**src/rtl/seg_cmd_pkg.sv**
```systemverilog
// seg_cmd_pkg: shared state encoding, protocol bytes and command decode for seg_cmd_ctrl.
// Build option SEG_CMD_CKSUM_EN adds the CKSUM state for the 4-byte frame.
package seg_cmd_pkg;

  typedef enum logic [2:0] {
    ST_IDLE,
    ST_CMD,
    ST_PAYLOAD,
`ifdef SEG_CMD_CKSUM_EN
    ST_CKSUM,
`endif
    ST_EXEC,
    ST_RESP
  } state_t;

  localparam logic [7:0] SYNC_BYTE     = 8'hA5;
  localparam logic [7:0] ACK           = 8'h06;
  localparam logic [7:0] NAK           = 8'h15;

  localparam logic [7:0] CMD_SET_DIGIT = 8'h01;
  localparam logic [7:0] CMD_CLEAR     = 8'h02;
  localparam logic [7:0] CMD_SET_BLANK = 8'h03;

  // True when the command code is known and its payload is legal for it.
  function automatic logic cmd_accepted(input logic [7:0] cmd, input logic [7:0] payload);
    case (cmd)
      CMD_SET_DIGIT: return (payload[7:6] == 2'b00);
      CMD_CLEAR:     return 1'b1;
      CMD_SET_BLANK: return 1'b1;
      default:       return 1'b0;
    endcase
  endfunction

endpackage

```
**src/rtl/seg_cmd_timeout.sv**
```systemverilog
// seg_cmd_timeout: inter-byte watchdog. Reloads to TIMEOUT_TICKS-1 on clear, counts
// down while enabled, and flags expire during the cycle it sits at zero with no clear.
module seg_cmd_timeout #(
  parameter int TIMEOUT_TICKS = 52080
) (
  input  logic clk,
  input  logic rst,
  input  logic clear,
  input  logic enable,
  output logic expire
);

  localparam int            CW       = $clog2(TIMEOUT_TICKS);
  localparam logic [CW-1:0] LOAD_VAL = CW'(TIMEOUT_TICKS - 1);
  localparam logic [CW-1:0] ONE      = CW'(1);

  logic [CW-1:0] count;

  // Reload on every clear, otherwise count down toward zero while a frame is open.
  always_ff @(posedge clk) begin
    if (rst) begin
      count <= '0;
    end else if (clear) begin
      count <= LOAD_VAL;
    end else if (enable && (count != '0)) begin
      count <= count - ONE;
    end
  end

  assign expire = enable && !clear && (count == '0);

endmodule

```
**src/rtl/seg_cmd_ctrl.sv**
```systemverilog
// seg_cmd_ctrl: parses framed UART commands, owns the seven-segment display registers
// and returns a one-byte ACK/NAK through a valid/ready handshake.
// Build option SEG_CMD_CKSUM_EN: frame is SYNC, CMD, PAYLOAD, CKSUM (CMD ^ PAYLOAD);
// when undefined the frame is SYNC, CMD, PAYLOAD and no checksum is checked.
module seg_cmd_ctrl
  import seg_cmd_pkg::*;
#(
  parameter int TIMEOUT_TICKS = 52080
) (
  input  logic        clk,
  input  logic        rst,
  input  logic [7:0]  rx_byte,
  input  logic        rx_valid,
  output logic [7:0]  tx_data,
  output logic        tx_valid,
  input  logic        tx_ready,
  output logic [15:0] digits,
  output logic [3:0]  blank,
  output logic        frame_ok,
  output logic        frame_err,
  output logic        rx_drop
);

  state_t     state, next_state;
  logic [7:0] cmd_q, payload_q;
`ifdef SEG_CMD_CKSUM_EN
  logic [7:0] cksum_q;
`endif
  logic       in_frame;
  logic       tmr_clear;
  logic       tmr_expire;
  logic       frame_good;
  logic       in_exec;

  // The watchdog restarts on every accepted byte and stays loaded outside a frame.
  assign tmr_clear = !in_frame || rx_valid;

  seg_cmd_timeout #(
    .TIMEOUT_TICKS(TIMEOUT_TICKS)
  ) u_timeout (
    .clk    (clk),
    .rst    (rst),
    .clear  (tmr_clear),
    .enable (in_frame),
    .expire (tmr_expire)
  );

`ifdef SEG_CMD_CKSUM_EN
  assign frame_good = cmd_accepted(cmd_q, payload_q) && (cksum_q == (cmd_q ^ payload_q));
`else
  assign frame_good = cmd_accepted(cmd_q, payload_q);
`endif

  assign in_exec = (state == ST_EXEC);

  // State register.
  always_ff @(posedge clk) begin
    if (rst) begin
      state <= ST_IDLE;
    end else begin
      state <= next_state;
    end
  end

  // Next-state decode; an arriving byte always wins over a same-cycle timeout.
  always_comb begin
    next_state = state;
    in_frame   = 1'b0;
    case (state)
      ST_IDLE: begin
        if (rx_valid && (rx_byte == SYNC_BYTE)) next_state = ST_CMD;
      end
      ST_CMD: begin
        in_frame = 1'b1;
        if (rx_valid)        next_state = ST_PAYLOAD;
        else if (tmr_expire) next_state = ST_IDLE;
      end
      ST_PAYLOAD: begin
        in_frame = 1'b1;
`ifdef SEG_CMD_CKSUM_EN
        if (rx_valid)        next_state = ST_CKSUM;
`else
        if (rx_valid)        next_state = ST_EXEC;
`endif
        else if (tmr_expire) next_state = ST_IDLE;
      end
`ifdef SEG_CMD_CKSUM_EN
      ST_CKSUM: begin
        in_frame = 1'b1;
        if (rx_valid)        next_state = ST_EXEC;
        else if (tmr_expire) next_state = ST_IDLE;
      end
`endif
      ST_EXEC: begin
        next_state = ST_RESP;
      end
      ST_RESP: begin
        if (tx_valid && tx_ready) next_state = ST_IDLE;
      end
      default: begin
        next_state = ST_IDLE;
      end
    endcase
  end

  // Capture the frame fields as their bytes arrive.
  always_ff @(posedge clk) begin
    if (rst) begin
      cmd_q     <= '0;
      payload_q <= '0;
`ifdef SEG_CMD_CKSUM_EN
      cksum_q   <= '0;
`endif
    end else if (rx_valid) begin
      case (state)
        ST_CMD:     cmd_q     <= rx_byte;
        ST_PAYLOAD: payload_q <= rx_byte;
`ifdef SEG_CMD_CKSUM_EN
        ST_CKSUM:   cksum_q   <= rx_byte;
`endif
        default:    ;
      endcase
    end
  end

  // Apply an accepted command to the display; rejected frames leave it untouched.
  always_ff @(posedge clk) begin
    if (rst) begin
      digits <= '0;
      blank  <= '0;
    end else if (in_exec && frame_good) begin
      case (cmd_q)
        CMD_SET_DIGIT: digits[{payload_q[5:4], 2'b00} +: 4] <= payload_q[3:0];
        CMD_CLEAR: begin
          digits <= '0;
          blank  <= '0;
        end
        CMD_SET_BLANK: blank <= payload_q[3:0];
        default: ;
      endcase
    end
  end

  // Load the response in EXEC and hold it until the transmitter takes it.
  always_ff @(posedge clk) begin
    if (rst) begin
      tx_valid <= 1'b0;
      tx_data  <= '0;
    end else if (in_exec) begin
      tx_valid <= 1'b1;
      tx_data  <= frame_good ? ACK : NAK;
    end else if (tx_valid && tx_ready) begin
      tx_valid <= 1'b0;
    end
  end

  // One-cycle status pulses for executed, rejected/timed-out and discarded traffic.
  always_ff @(posedge clk) begin
    if (rst) begin
      frame_ok  <= 1'b0;
      frame_err <= 1'b0;
      rx_drop   <= 1'b0;
    end else begin
      frame_ok  <= in_exec && frame_good;
      frame_err <= (in_exec && !frame_good) || tmr_expire;
      rx_drop   <= rx_valid && (in_exec || (state == ST_RESP));
    end
  end

endmodule
```
**config.mk**
```make
export PLATFORM = asap7
export DESIGN_NAME = seg_cmd_ctrl
export DESIGN_NICKNAME = d
export VERILOG_FILES = /design/src/rtl/seg_cmd_pkg.sv /design/src/rtl/seg_cmd_timeout.sv /design/src/rtl/seg_cmd_ctrl.sv
export SDC_FILE = /design/constraint.sdc
export NUM_CORES = 1
export LEC_CHECK = 0
export ABC_AREA = 1
export BUFFER_PORTS_ARGS = -buffer_cell BUFx4_ASAP7_75t_R
export CORE_AREA = 1.5 1.5 10.7 10.9
export CORNER = BC
export DETAILED_ROUTE_END_ITERATION = 12
export DIE_AREA = 0 0 12.2 12.4
export PLACE_DENSITY_LB_ADDON = 0.25
export SYNTH_ARGS = -nofsm -noshare
export SYNTH_HDL_FRONTEND = slang
export SYNTH_SLANG_ARGS = --single-unit
```
**constraint.sdc**
```tcl
# times in ps, capacitances in fF
create_clock -name clk -period 230 [get_ports clk]
set_input_delay 46 -clock clk [delete_from_list [all_inputs] [get_ports clk]]
set_output_delay 46 -clock clk [all_outputs]
set_load 2 [all_outputs]
```
# Word level (Yosys, flattened, before mapping)
# Index checks and enable logic that the tools add are counted.
[op_classes]
n_reduce_logical = 30
n_eq_ne = 10
shifts = 2
mux = 16
n_addsub = 2
[op_table]
columns = ["cell", "n"]
rows = [
  ["$mux 16", 2],
  ["$pmux 16 s2", 1],
  ["$bwmux 16", 1],
  ["$eq 8x2->1 const B", 2],
  ["$logic_not 16->1", 1],
  ["$reduce_bool 16->1", 1],
  ["$shift 4x6->16 const A", 1],
  ["$shiftx 4x6->16", 1],
  ["$sub 16x1->16 const B", 1],
  ["$mux 3", 5],
  ["$pmux 3 s5", 1],
  ["$reduce_and 2->1", 5],
  ["$eq 8x1->1 const B", 1],
  ["$eq 8x8->1 const B", 1],
  ["$logic_and 1x1->1", 8],
  ["$pmux 4 s2", 1],
  ["$reduce_bool 2->1", 4],
  ["$eq 3x2->1 const B", 2],
  ["$neg 4->6", 1],
  ["$reduce_or 2->1", 3],
  ["$mux 5", 1],
  ["$ne 2x2->1 const B", 2],
  ["$eq 3x1->1 const B", 1],
  ["$eq 3x3->1 const B", 1],
  ["other kinds (6)", 12],
]
[word_totals]
ff_bits = 67
out_inout_bits = 32

# Longest topological paths before layout
# Gate-level depths: netlist of run 1.
[depth]
ltp_word = 11
ltp_mapped = 10

# Modules after synthesis
# From an unflattened synthesis of run 1, not the netlist that was laid out.
[hier_totals]
hier_cells = 400
hier_area_um2 = 49.251
[modules_own_cells]
columns = ["module", "cells_each", "seq_area_each_um2", "n_inst", "area_per_inst_um2"]
rows = [
  ["seg_cmd_ctrl", 272, 13.414, 1, 33.519],
  ["seg_cmd_timeout", 128, 4.666, 1, 15.732],
]

# Least setup slack after synthesis of run 1
# OpenSTA, ideal clock, no wires.
[synth_timing]
kind = "reg2reg"
startpoint = "register state[2]"
endpoint = "register state[1]"
synth_period_minus_slack_ps = 195.7
required_ps = 214.7
t_arrival_ps = 180.4
path_stages_with_launch = 9
n_path_buf = 1
slack_ps = 34.3
path_cell_list = "DFFHQNx1 > INVx2 > NOR2x1 > NAND2x1 > OAI21x1 > AND2x2 > BUFx6f > NAND2x1 > AND3x1"
[synth_between]
elab_chain_cells = 11
elab_cells_between_ends = 19
cone_classes = "eq/ne (6); mux (5); reduce/logical (8)"
[synth_lines]
columns = ["item", "line_no", "rtl"]
rows = [
  ["start, declared", "seg_cmd_ctrl.sv:24", "state_t state, next_state;"],
  ["start signal, assigned", "seg_cmd_ctrl.sv:61", "state <= next_state;"],
  ["$eq 3x2->1 or $eq 3x1->1 (tied branches)", "seg_cmd_ctrl.sv:69", "case (state)"],
  ["$reduce_or 2->1 (no line)", "n/a", ""],
  ["$mux 1", "seg_cmd_ctrl.sv:69", ""],
  ["$logic_not 1->1", "seg_cmd_ctrl.sv:36", "assign tmr_clear = !in_frame || rx_valid;"],
  ["$logic_or 1x1->1", "seg_cmd_ctrl.sv:36", ""],
  ["$logic_not 1->1", "seg_cmd_timeout.sv:30", "assign expire = enable && !clear && (count == '0);"],
  ["$logic_and 1x1->1 (2 in series)", "seg_cmd_timeout.sv:30", ""],
  ["$mux 3", "n/a", ""],
  ["$mux 3, on equally long branches", "n/a", ""],
  ["$pmux 3 s5", "seg_cmd_ctrl.sv:69", ""],
]
# Parallel ways exist; a longest one is shown, timed or not.
# A chain may end at the register's enable or synchronous reset.

# Worst setup path in the final report of run 1
[layout_timing]
startpoint = "register cmd_q[4]"
endpoint = "register digits[9]"
[layout_between]
elab_chain_cells = 5
elab_cells_between_ends = 9
cone_classes = "eq/ne (3); mux (2); reduce/logical (4)"
[layout_lines]
columns = ["item", "line_no", "rtl"]
rows = [
  ["start, declared", "seg_cmd_ctrl.sv:25", "logic [7:0] cmd_q, payload_q;"],
  ["start signal, assigned", "seg_cmd_ctrl.sv:116", "ST_CMD: cmd_q <= rx_byte;"],
  ["$eq 8x2->1, on equally long branches", "seg_cmd_pkg.sv:26, seg_cmd_ctrl.sv:132", ""],
  ["$reduce_or 2->1 (no line)", "n/a", ""],
  ["$pmux 1 s2", "seg_cmd_pkg.sv:26", "case (cmd)"],
  ["$logic_and 1x1->1", "seg_cmd_ctrl.sv:131", "end else if (in_exec && frame_good) begin"],
  ["$reduce_and 2->1 (no line)", "n/a", ""],
  ["end signal, assigned by index", "seg_cmd_ctrl.sv:133", "CMD_SET_DIGIT: digits[{payload_q[5:4], 2'b00} +: 4] <= payload_q[3:0];"],
  ["end, declared", "seg_cmd_ctrl.sv:17", "output logic [15:0] digits,"],
]
# Parallel ways exist; a longest one is shown, timed or not.

==> results.md, run 1 <==
- MaxCap Viol Count: 0
- Reg power frac: 0.593
- Vert. Die Dim: 12.40 um
- Die area: 151.3 um2
- Post-DR wirelength/cell: 1.537 um
- Largest net degree at the start of global routing: 32
- First-pass GRT wire length: between 1 and 1.5 mm
- Diodes inserted: 0
- Fmax: 4.663 GHz
- Wire length on M2: 330 um
- H-tree depth: 3
- Worst hold slack: about 16 ps
- Io pins: 44
- Pwr/cell area: 12680 mW/mm2
- Fraction of synthesized cell area in xor and xnor cells: 0.02009
- Core region area: 84.27 um2
- Status: finished clean
- Crit end category: flop
- Unrepaired setup endpoints after global routing: no
- Register area share after synthesis: 0.3775
- Initial Utilization: 0.5683
- CTS Sinks: 62
- DP HPWL: 599.7 um
- WS Path Type: flop to flop
- CP cell instances: NAND2x1 > NOR2x2 > NAND3x1 > AOI21x1 > NAND2x2 > BUFx6f > OAI21x1 > AOI21x1
- Synthesis-to-finish area growth: 13.18%
- Instance count of the mapped netlist: 391
- Adder-cell share of the synthesized area: 0
- CTS buffer count: 9
- Fin Setup TNS: 0 ps
- Pint: 510.8 uW
- Row cnt: 34
- CP peak stage delay: between 40 and 50 ps
- Crit path DAT: approximately 250 ps
- Fraction of layout cells with a size suffix above 1: 0.3158
- Die width: 12.20 um
- CP max FO: 12
- Final Setup Violations: 0
- CP max stage cell: DFFHQNx1
- M4 WL: between 50 and 60 um
- Wire length on M3: about 360 um
- Compound-Gate Fraction of Synth Area: 0.2359
- Port buffer count: 39
- Vias in the first global route: approximately 2900
- # hold bufs at CTS: 0
- Switching power: 176.6 uW
- Main combinational cell family by area after synthesis: simple AND/OR/NAND/NOR gates
- Most frequent cells in the layout: INVx1, DFFHQNx1, NAND2x1, BUFx4, AOI21x1
- Pre-antenna DRT Iters: 2
- Pleak: ~0.036 uW
- Number of library cell types mapped by synthesis: 27
- Crit start category: flop
- Yosys reg bits: 62
- Clock power frac: 0.348
- Antenna-violating nets left: 0
- Crit path time final: 214.4 ps
- Switching Fraction: 0.2569
- Final Hold Viols: 0
- CTS Root Cell: BUFx2
- Clock tree buffer depth: 2
- Worst Max-Slew Pin Slew: 97.52 ps
- CTS tree: done
- FF-to-FF Start: cmd_q[4]
- Mapped cell area: 47.90 um2
- Relative slew margins: 0.6952
- Crit share post-route: 0.9323
- Skew-Pair Late Insertion Delay: 45 ps
- Nets: 445
- Final non-filler cell total: 505
- CP required: ~260 ps
- Global Route Usage Sum: 0.06521
- Combinational share of power: 0.058
- Final GP Congestion: 0.5205
- Detailed Route WL: 776 um
- Setup Skew: 3.864 ps
- Worst Hold Class: input port to flop
- DRC viols: 0
- Max VDD drop: just under 0.003 V
- # resized after CTS: 0
- Simple logic cell fraction of the synthesized area: 0.2685
- HP Start: rx_valid
- Mapped Avg Cell Area: 0.1225 um2
- Global route overflow: 0
- Worst Setup SP: cmd_q[4]
- Most common cell after layout, fill and taps aside: INVx1
- Post-CTS setup buffers: 0
- Vias: 3093
- Filler instances: 469
- Initial DRC count: a little over 80
- Slew Viols, Final: 0
- Vias per cell: ~6.1
- DP Cell Count: 490
- Critical Path Most Common Cell: AOI21x1
- Clock edge transition at the registers on the reported setup and hold paths: roughly 25 ps
- Yosys warns: 1
## final cells by class
type                            count  area [um2]  area share
Clock buffer                       12       1.006     0.01856
Tap cell                           68       1.983     0.03658
Multi-Input combinational cell    243       25.12      0.4634
Clock inverter                      3      0.2187    0.004034
Tie cell                            4      0.1750    0.003228
Inverter                           68       3.062     0.05648
Sequential cell                    62       18.08      0.3335
Timing Repair Buffer               45       4.564     0.08419
## power groups by stage
stage	Sequential [uW]	Combinational, uW	Clock, uW
6_report	408	40.2	239
3_5_place_dp	424	40.1	0
4_1_cts	408	40.2	242
5_1_grt	408	42.0	256
3_3_place_gp	424	40.0	0
2_1_floorplan	424	32.1	0
## sequential cells by signal (all words and copies together) (netlist names)
register	cells
payload_q	8
rx_drop	1
tx_data	3
state	3
cmd_q	8
digits	16
frame_err	1
frame_ok	1
blank	4
tx_valid	1
u_timeout.count	16
## through the flow
stage          power (uW)  setup slack [ps]    util  instance area [um2]
6_report            687.4             15.56  0.6433                54.21
5_1_grt             706.0             9.079  0.6433                54.21
4_1_cts             689.7             18.40  0.6433                54.21
3_5_place_dp        464.3             23.62  0.6287                52.98
3_3_place_gp        464.0             25.63  0.6287                52.98
2_1_floorplan       455.8             34.29       -                48.03
## Yosys cell counts
library cell / instances / area [um2]
INVx1: 64 / 2.799
DFFHQNx1: 62 / 18.08
NAND2x1: 58 / 5.074
AOI21x1: 33 / 3.849
NOR2x1: 25 / 2.187
OAI21x1: 25 / 2.916
OA211x2: 20 / 2.333
AND2x2: 17 / 1.487
AND3x1: 13 / 1.137
BUFx2: 13 / 0.9477
OA21x2: 13 / 1.327
AO21x1: 10 / 0.8748
NOR2x2: 7 / 1.021
NAND2x2: 6 / 0.8748
OR2x2: 5 / 0.4374
INVx2: 3 / 0.1750
XNOR2x2: 3 / 0.4811
XOR2x2: 3 / 0.4811
BUFx6f: 2 / 0.2916
NAND3x1: 2 / 0.3208
AND4x1: 1 / 0.1021
BUFx12f: 1 / 0.2624
BUFx3: 1 / 0.08748
INVx4: 1 / 0.08748
OR4x1: 1 / 0.1021
OR5x1: 1 / 0.1166
TIELOx1: 1 / 0.04374
## final timing paths
path               endpoint  cells past startpoint  slack, ps
setup reg to reg  digits[9]                      8         16
hold / removal      rx_drop                      2         16
hold reg to reg   digits[4]                      3         44
setup / recovery  digits[9]                      8         16
## critical path, delay by kind of cell (launching register included)
family / cells / cell delay, ps
AOI/OAI and AO/OA: 3 / 36
and+or+nand+nor: 4 / 89
DFF: 1 / 43
buffers and inverters: 1 / 25
## layer usage
metal,up-vias,global-route usage,part of all wire
M2,1645,0.1413,0.43
M4,29,0.02907,0.076
M1,1312,-,-
M3,107,0.1271,0.47
M7,-,0,0
M6,0,0,0
M5,0,0.02164,0.031
## cell families (layout without fill, tap and decap cells)
family,Yosys count,count (layout)
xor+xnor,6,6
simple gates,136,136
other cells,1,4
compound gates,101,101
buf+inv,85,128
flops,62,62
No activity file was read; power rests on OpenSTA's default activity.
==> run 2: changes to the inputs <==
--- a/config.mk
+++ b/config.mk
@@ -7,10 +7,10 @@
 export LEC_CHECK = 0
 export ABC_AREA = 1
 export BUFFER_PORTS_ARGS = -buffer_cell BUFx4_ASAP7_75t_R
-export CORE_AREA = 1.5 1.5 10.7 10.9
+export CORE_AREA = 1.5 1.5 10.6 10.8
 export CORNER = BC
 export DETAILED_ROUTE_END_ITERATION = 12
-export DIE_AREA = 0 0 12.2 12.4
+export DIE_AREA = 0 0 12.1 12.3
 export PLACE_DENSITY_LB_ADDON = 0.25
 export SYNTH_ARGS = -nofsm -noshare
 export SYNTH_HDL_FRONTEND = slang
==> constraint.sdc (replaced) <==
# times in ps, capacitances in fF
create_clock -name clk -period 270 [get_ports clk]
set_input_delay 54 -clock clk [delete_from_list [all_inputs] [get_ports clk]]
set_output_delay 54 -clock clk [all_outputs]
set_load 2 [all_outputs]
==> run 2 against run 1 <==
Maximum frequency shrank 7.1%. Cell count shrank 0.59%. Total power grew 2.8%. First-iteration DRC count shrank 52%. Hold slack gained 6.2 ps. Via count grew 0.19%. Clock-buffer cell count is the same. Non-clock buffer count shrank 4. Largest power group unchanged. Highest routed layer unchanged.
==> results.md, run 2 (synthesis results as in run 1) <==
- MaxCap Viol Count: 0 (unchanged)
- Post-CTS setup buffers: 0 (unchanged)
- Vias in the first global route: 3026 (+4.2%)
- Final GP Congestion: 0.5134 (-1.4%)
- Final Setup Violations: 0 (unchanged)
- Unrepaired setup endpoints after global routing: no
- FF+latch area: 18.08 um2 (unchanged)
- Regs by FF count: digits (16), u_timeout.count (16)
- Initial Utilization: 0.5751 (+0.006763)
- Nets: 441 (-0.90%)
- DP HPWL: 597.4 um (-0.38%)
- Vias: 3099 (+0.19%)
- DP Cell Count: 486 (-0.82%)
- Multi-input gate area: 25.12 um2 (unchanged)
- # hold bufs at CTS: 0 (unchanged)
- Die area: 148.8 um2 (-1.6%)
- Fin Setup TNS: 0 ps (unchanged)
- Diodes inserted: 0 (unchanged)
- Most frequent cells in the layout: INVx1, DFFHQNx1, NAND2x1, BUFx4, AOI21x1
- Slew Viols, Final: 0 (unchanged)
- Final non-filler cell total: 502 (-0.59%)
- Row cnt: 34 (unchanged)
- Fmax: 4.334 GHz (-7.1%)
- Status: finished clean
- Fraction of layout cells with a size suffix above 1: 0.3111 (-0.004730)
- Max VDD drop: 0.004372 V (+48%)
- Worst Setup SP: cmd_q[1]
- Crit end category: flop
- H-tree depth: 3 (unchanged)
- Port buffer count: 39 (unchanged)
- DRC viols: 0 (unchanged)
- Global route overflow: 0 (unchanged)
- Filler instances: 468 (-0.21%)
- WS Path Type: flop to flop
- Crit path time final: 230.7 ps (+16.28 ps)
- HP Start: rx_valid
- Final Core Density: 0.6569 (+0.01361)
- Die width: 12.10 um (-0.82%)
- Pwr/cell area: 12920 mW/mm2 (+1.9%)
- Setup Skew: 4.747 ps (+0.8835 ps)
- Post-DR wirelength/cell: 1.554 um (+1.1%)
- Vert. Die Dim: 12.30 um (-0.81%)
- Worst Max-Slew Pin Slew: 104.8 ps (+7.306 ps)
- Core region area: 83.28 um2 (-1.2%)
- Pre-antenna DRT Iters: 3 (+1)
- Initial DRC count: 39 (-52%)
- Antenna-violating nets left: 0 (unchanged)
- Vias per cell: 6.173 (+0.79%)
- CTS buffer count: 9 (unchanged)
- Relative slew margins: 0.6724 (-0.02283)
- Pleak: 0.03676 uW (+1.0%)
- CP max FO: 16 (+4)
- Worst hold slack: 22.40 ps (+6.223 ps)
- Worst Hold Class: input port to flop
- Clock edge transition at the registers on the reported setup and hold paths: 28 ps (+4 ps)
- Final Hold Viols: 0 (unchanged)
- Skew-Pair Late Insertion Delay: 47 ps (about the same)
- CP max stage cell: DFFHQNx1
- Global Route Usage Sum: 0.06804 (+0.002833)
- Crit share post-route: 0.8545 (-0.07782)
- CP required: 303 ps (+40 ps)
- Clock tree buffer depth: 2 (unchanged)
- # resized after CTS: 0 (unchanged)
- Most common cell after layout, fill and taps aside: INVx1
- CP peak stage delay: 50 ps (+8 ps)
- CP cell instances: INVx4 > NAND2x2 > NOR2x2 > OAI21x1 > AOI21x1 > NAND2x2 > BUFx3 > OAI21x1 > AOI21x1
- Largest net degree at the start of global routing: 32 (unchanged)
- CTS Root Cell: BUFx2
- Detailed Route WL: 780 um (+0.52%)
- Io pins: 44 (unchanged)
- CTS Sinks: 62 (unchanged)
- First-pass GRT wire length: 1.343 mm (+5.1%)
- Crit path DAT: 264 ps (+17 ps)
- CTS tree: done
- FF-to-FF Start: cmd_q[1]
- Crit start category: flop
- Synthesis-to-finish area growth: 14.22%
-- run 2: path summary, 6_finish.rpt --
path          endpoint  slack (ps)  cells after the start
max reg2reg  digits[5]          39                      9
min reg2reg  digits[4]          44                      3
max          digits[5]          39                      9
min            rx_drop          22                      2
-- run 2: report_power, final --
group / internal (uW) / switching, uW / total (uW)
sequential: 344 / 3.34 / 348
clock: 178 / 147 / 325
combinational: 14.2 / 19.5 / 33.7
total: 537 / 170 / 707
-- run 2: area by class of cell --
| type | instances | area share |
|---|---|---|
| well taps | 68 | 0.03625 |
| repair buffers | 41 | 0.07596 |
| flip-flops and latches | 62 | 0.3305 |
| clock inverters | 4 | 0.006663 |
| tie cells | 4 | 0.003198 |
| clock buffers | 12 | 0.03225 |
| multi-input cells | 243 | 0.4592 |
| inverters | 68 | 0.05597 |
-- run 2: metrics by stage --
stage	setup slack (ps)	cell area [um2]	total power, uW
floorplan	74.29	48.03	388.3
global placement	51.85	52.58	394.6
detailed placement	46.20	52.58	394.9
CTS	39.78	54.70	707.7
global route	31.90	54.70	722.9
finish	39.28	54.70	706.7
-- run 2: metal layers --
metal	global-route usage	wire length, um	up-vias	part of all wire
M7	0	0	-	0
M6	0	0	0	0
M5	0.01967	18	0	0.023
M4	0.02700	64	28	0.082
M3	0.1331	377	122	0.48
M2	0.1516	319	1644	0.41
M1	-	-	1305	-
-- run 2: critical path: cells and delay by family, from the launching register on --
family	cells	cell delay, ps
buffers and inverters	2	44
and+or+nand+nor	3	49
DFF	1	50
AOI/OAI and AO/OA	4	69
==> run 3: changes to the inputs <==
--- a/config.mk
+++ b/config.mk
@@ -7,10 +7,12 @@
 export LEC_CHECK = 0
 export ABC_AREA = 1
 export BUFFER_PORTS_ARGS = -buffer_cell BUFx4_ASAP7_75t_R
-export CORE_AREA = 1.5 1.5 10.6 10.8
+export CELL_PAD_IN_SITES_DETAIL_PLACEMENT = 0
+export CELL_PAD_IN_SITES_GLOBAL_PLACEMENT = 2
+export CORE_AREA = 1.5 1.5 12.5 12.7
 export CORNER = BC
 export DETAILED_ROUTE_END_ITERATION = 12
-export DIE_AREA = 0 0 12.1 12.3
+export DIE_AREA = 0 0 14 14.2
 export PLACE_DENSITY_LB_ADDON = 0.25
 export SYNTH_ARGS = -nofsm -noshare
 export SYNTH_HDL_FRONTEND = slang
==> run 3 against run 2 <==
Non-clock buffer count did not move. Clock skew down 0.89 ps. Sequential share of layout area is 0.29 points lower. Critical path depth unchanged. Die area increased by 34%. Clock-buffer cell count grew 4. Worst setup slack improved by 1.2 ps. Sequential cell count unchanged. Via count fell by 2.5%. Largest cell class unchanged.
==> results.md, run 3 (synthesis results as in run 1) <==
- Dpl cell area: 52.98 um2 (+0.78%)
- Reg2reg path depth: 9 (unchanged)
- Crit share post-route: 0.8501 (-0.004411)
- CTS tree: done
- Critical R2R Capture: digits[3]
- Global route overflow: 0 (unchanged)
- Most frequent cells in the layout: INVx1, DFFHQNx1, NAND2x1, BUFx4, AOI21x1
- CTS buffer count: 9 (unchanged)
- # hold bufs at CTS: 0 (unchanged)
- Crit path DAT: 263 ps (about the same)
- Detailed Route WL: 852 um (+9.2%)
- M4 WL: 44 um (-31%)
- Post-DR wirelength/cell: 1.651 um (+6.3%)
- First-pass GRT wire length: 1.383 mm (+3.0%)
- Port buffer count: 39 (unchanged)
- CTS Sinks: 62 (unchanged)
- Row cnt: 41 (+21%)
- Pre-antenna DRT Iters: 4 (+1)
- Grt M3 use: 0.1067 (-0.02637)
- Vias: 3023 (-2.5%)
- CP endpoint: digits[3]
- MaxCap Viol Count: 0 (unchanged)
- DRC viols: 0 (unchanged)
- GR peak layer: M2
- Global Route Usage Sum: 0.05491 (-0.01313)
- HP Start: rx_valid
- Vias per cell: 5.859 (-5.1%)
- Initial Utilization: 0.3947 (-0.1804)
- Io pins: 44 (unchanged)
- CTS Root Cell: BUFx4
- CP max FO: 16 (unchanged)
- Setup Skew: 3.860 ps (-0.8866 ps)
- Diodes inserted: 0 (unchanged)
- Crit path time final: 229.5 ps (-1.191 ps)
- Pint: 565.0 uW (+5.2%)
- Largest net degree at the start of global routing: 32 (unchanged)
- Worst Max-Slew Pin Slew: 105.6 ps (+0.7533 ps)
- Final GP Congestion: 0.5033 (-2.0%)
- Relative slew margins: 0.6701 (-0.002354)
- DP HPWL: 646.7 um (+8.3%)
- CP required: 303 ps (about the same)
- Final Hold Viols: 0 (unchanged)
- Status: finished clean
- Core region area: 121.3 um2 (+46%)
- Vert. Die Dim: 14.20 um (+15%)
- Antenna-violating nets left: 0 (unchanged)
- Fin Setup TNS: 0 ps (unchanged)
- Switching Fraction: 0.2113 (-0.02896)
- Switching power: 151.4 uW (-11%)
- Clock power frac: 0.465 (+0.005)
- Fmax: 4.357 GHz (+0.52%)
- Worst hold slack: 25.68 ps (+3.276 ps)
- Die area: 198.8 um2 (+34%)
- H-tree depth: 3 (unchanged)
- Wire length on M2: 377 um (+18%)
- Fraction of layout cells with a size suffix above 1: 0.3111 (unchanged)
- # resized after CTS: 0 (unchanged)
- Skew-Pair Late Insertion Delay: 47 ps (about the same)
- Combinational share of power: 0.047 (about the same)
- Wire length on M3: 405 um (+7.4%)
- FF-to-FF Start: cmd_q[1]
- Worst Hold Class: input port to flop
- M2 Resource Use GR: 0.1220 (-0.02955)
- Design Area, Final: 55.19 um2 (+0.88%)
- Die width: 14 um (+16%)
- Regs by FF count: digits (16), u_timeout.count (16)
- Post-CTS setup buffers: 0 (unchanged)
- Crit end category: flop
- Final Setup Violations: 0 (unchanged)
- Reg2Reg Setup Slack: 40 ps (about the same)
- WS Path Type: flop to flop
- Clock edge transition at the registers on the reported setup and hold paths: 15 ps (-13 ps)
- Nets: 441 (unchanged)
- Worst Setup SP: cmd_q[1]
- Pwr/cell area: 12980 mW/mm2 (+0.50%)
- Vias in the first global route: 2925 (-3.3%)
- Final non-filler cell total: 516 (+2.8%)
- Clock tree buffer depth: 2 (unchanged)
- Total Power: 716.4 uW (+1.4%)
- Synthesis-to-finish area growth: 15.22%
- Slew Viols, Final: 0 (unchanged)
- Pleak: 0.03681 uW (+0.13%)
- Max VDD drop: 0.005391 V (+23%)
- Initial DRC count: 60 (+54%)
- Unrepaired setup endpoints after global routing: no
- M4 Use GR: 0.02027 (-0.006732)
- DP Cell Count: 500 (+2.9%)
- Crit start category: flop
- Most common cell after layout, fill and taps aside: INVx1
- Reg power frac: 0.488 (-0.004)
## run 3: cell count changes in the layout (fill, tap and decap cells not counted), sizes merged
| cell | previous run | this run |
|---|---|---|
| INV | 72 | 68 |
| BUF | 53 | 57 |
## run 3: worst min path at each step
stage                          endpoint  depth (start not counted)  slack [ps]
finish                          rx_drop                          2          26
floorplan           u_timeout.count[15]                          3          48
global placement              digits[7]                          3          43
CTS                             rx_drop                          2          25
detailed placement           digits[10]                          3          44
global route                    rx_drop                          2          23
## run 3: cell type report
class	count	area, um2
inverters	68	3.062
fillers	684	66.16
multi-input cells	243	25.12
flip-flops and latches	62	18.08
repair buffers	41	4.155
clock buffers	16	2.202
well taps	82	2.391
tie cells	4	0.1750
## run 3: metal layers
layer,up-vias,part of all wire
M1,1305,-
M2,1611,0.44
M3,72,0.48
M4,33,0.052
M5,2,0.029
M6,0,0
M7,-,0
## run 3: power by group through the flow
| stage | Clock, uW | Combinational (uW) | Sequential (uW) |
|---|---|---|---|
| CTS | 339 | 34.1 | 349 |
| global placement | 0 | 34.0 | 361 |
| finish | 333 | 33.8 | 349 |
| detailed placement | 0 | 34.1 | 361 |
| floorplan | 0 | 27.4 | 361 |
| global route | 351 | 35.7 | 349 |
## run 3: metrics by stage
step	util	worst slack, ps
2_1_floorplan	-	74.29
3_3_place_gp	0.4366	48.84
3_5_place_dp	0.4366	45.57
4_1_cts	0.4548	41.32
5_1_grt	0.4548	30.36
6_report	0.4548	40.47
## run 3: worst max-delay path, stage by stage (launching register included)
cell      delay, ps
DFFHQNx1         48
INVx4            10
NAND2x2          10
NOR2x2           14
OAI21x1          26
AOI21x1          22
NAND2x2          25
BUFx3            34
OAI21x1          13
AOI21x1           9
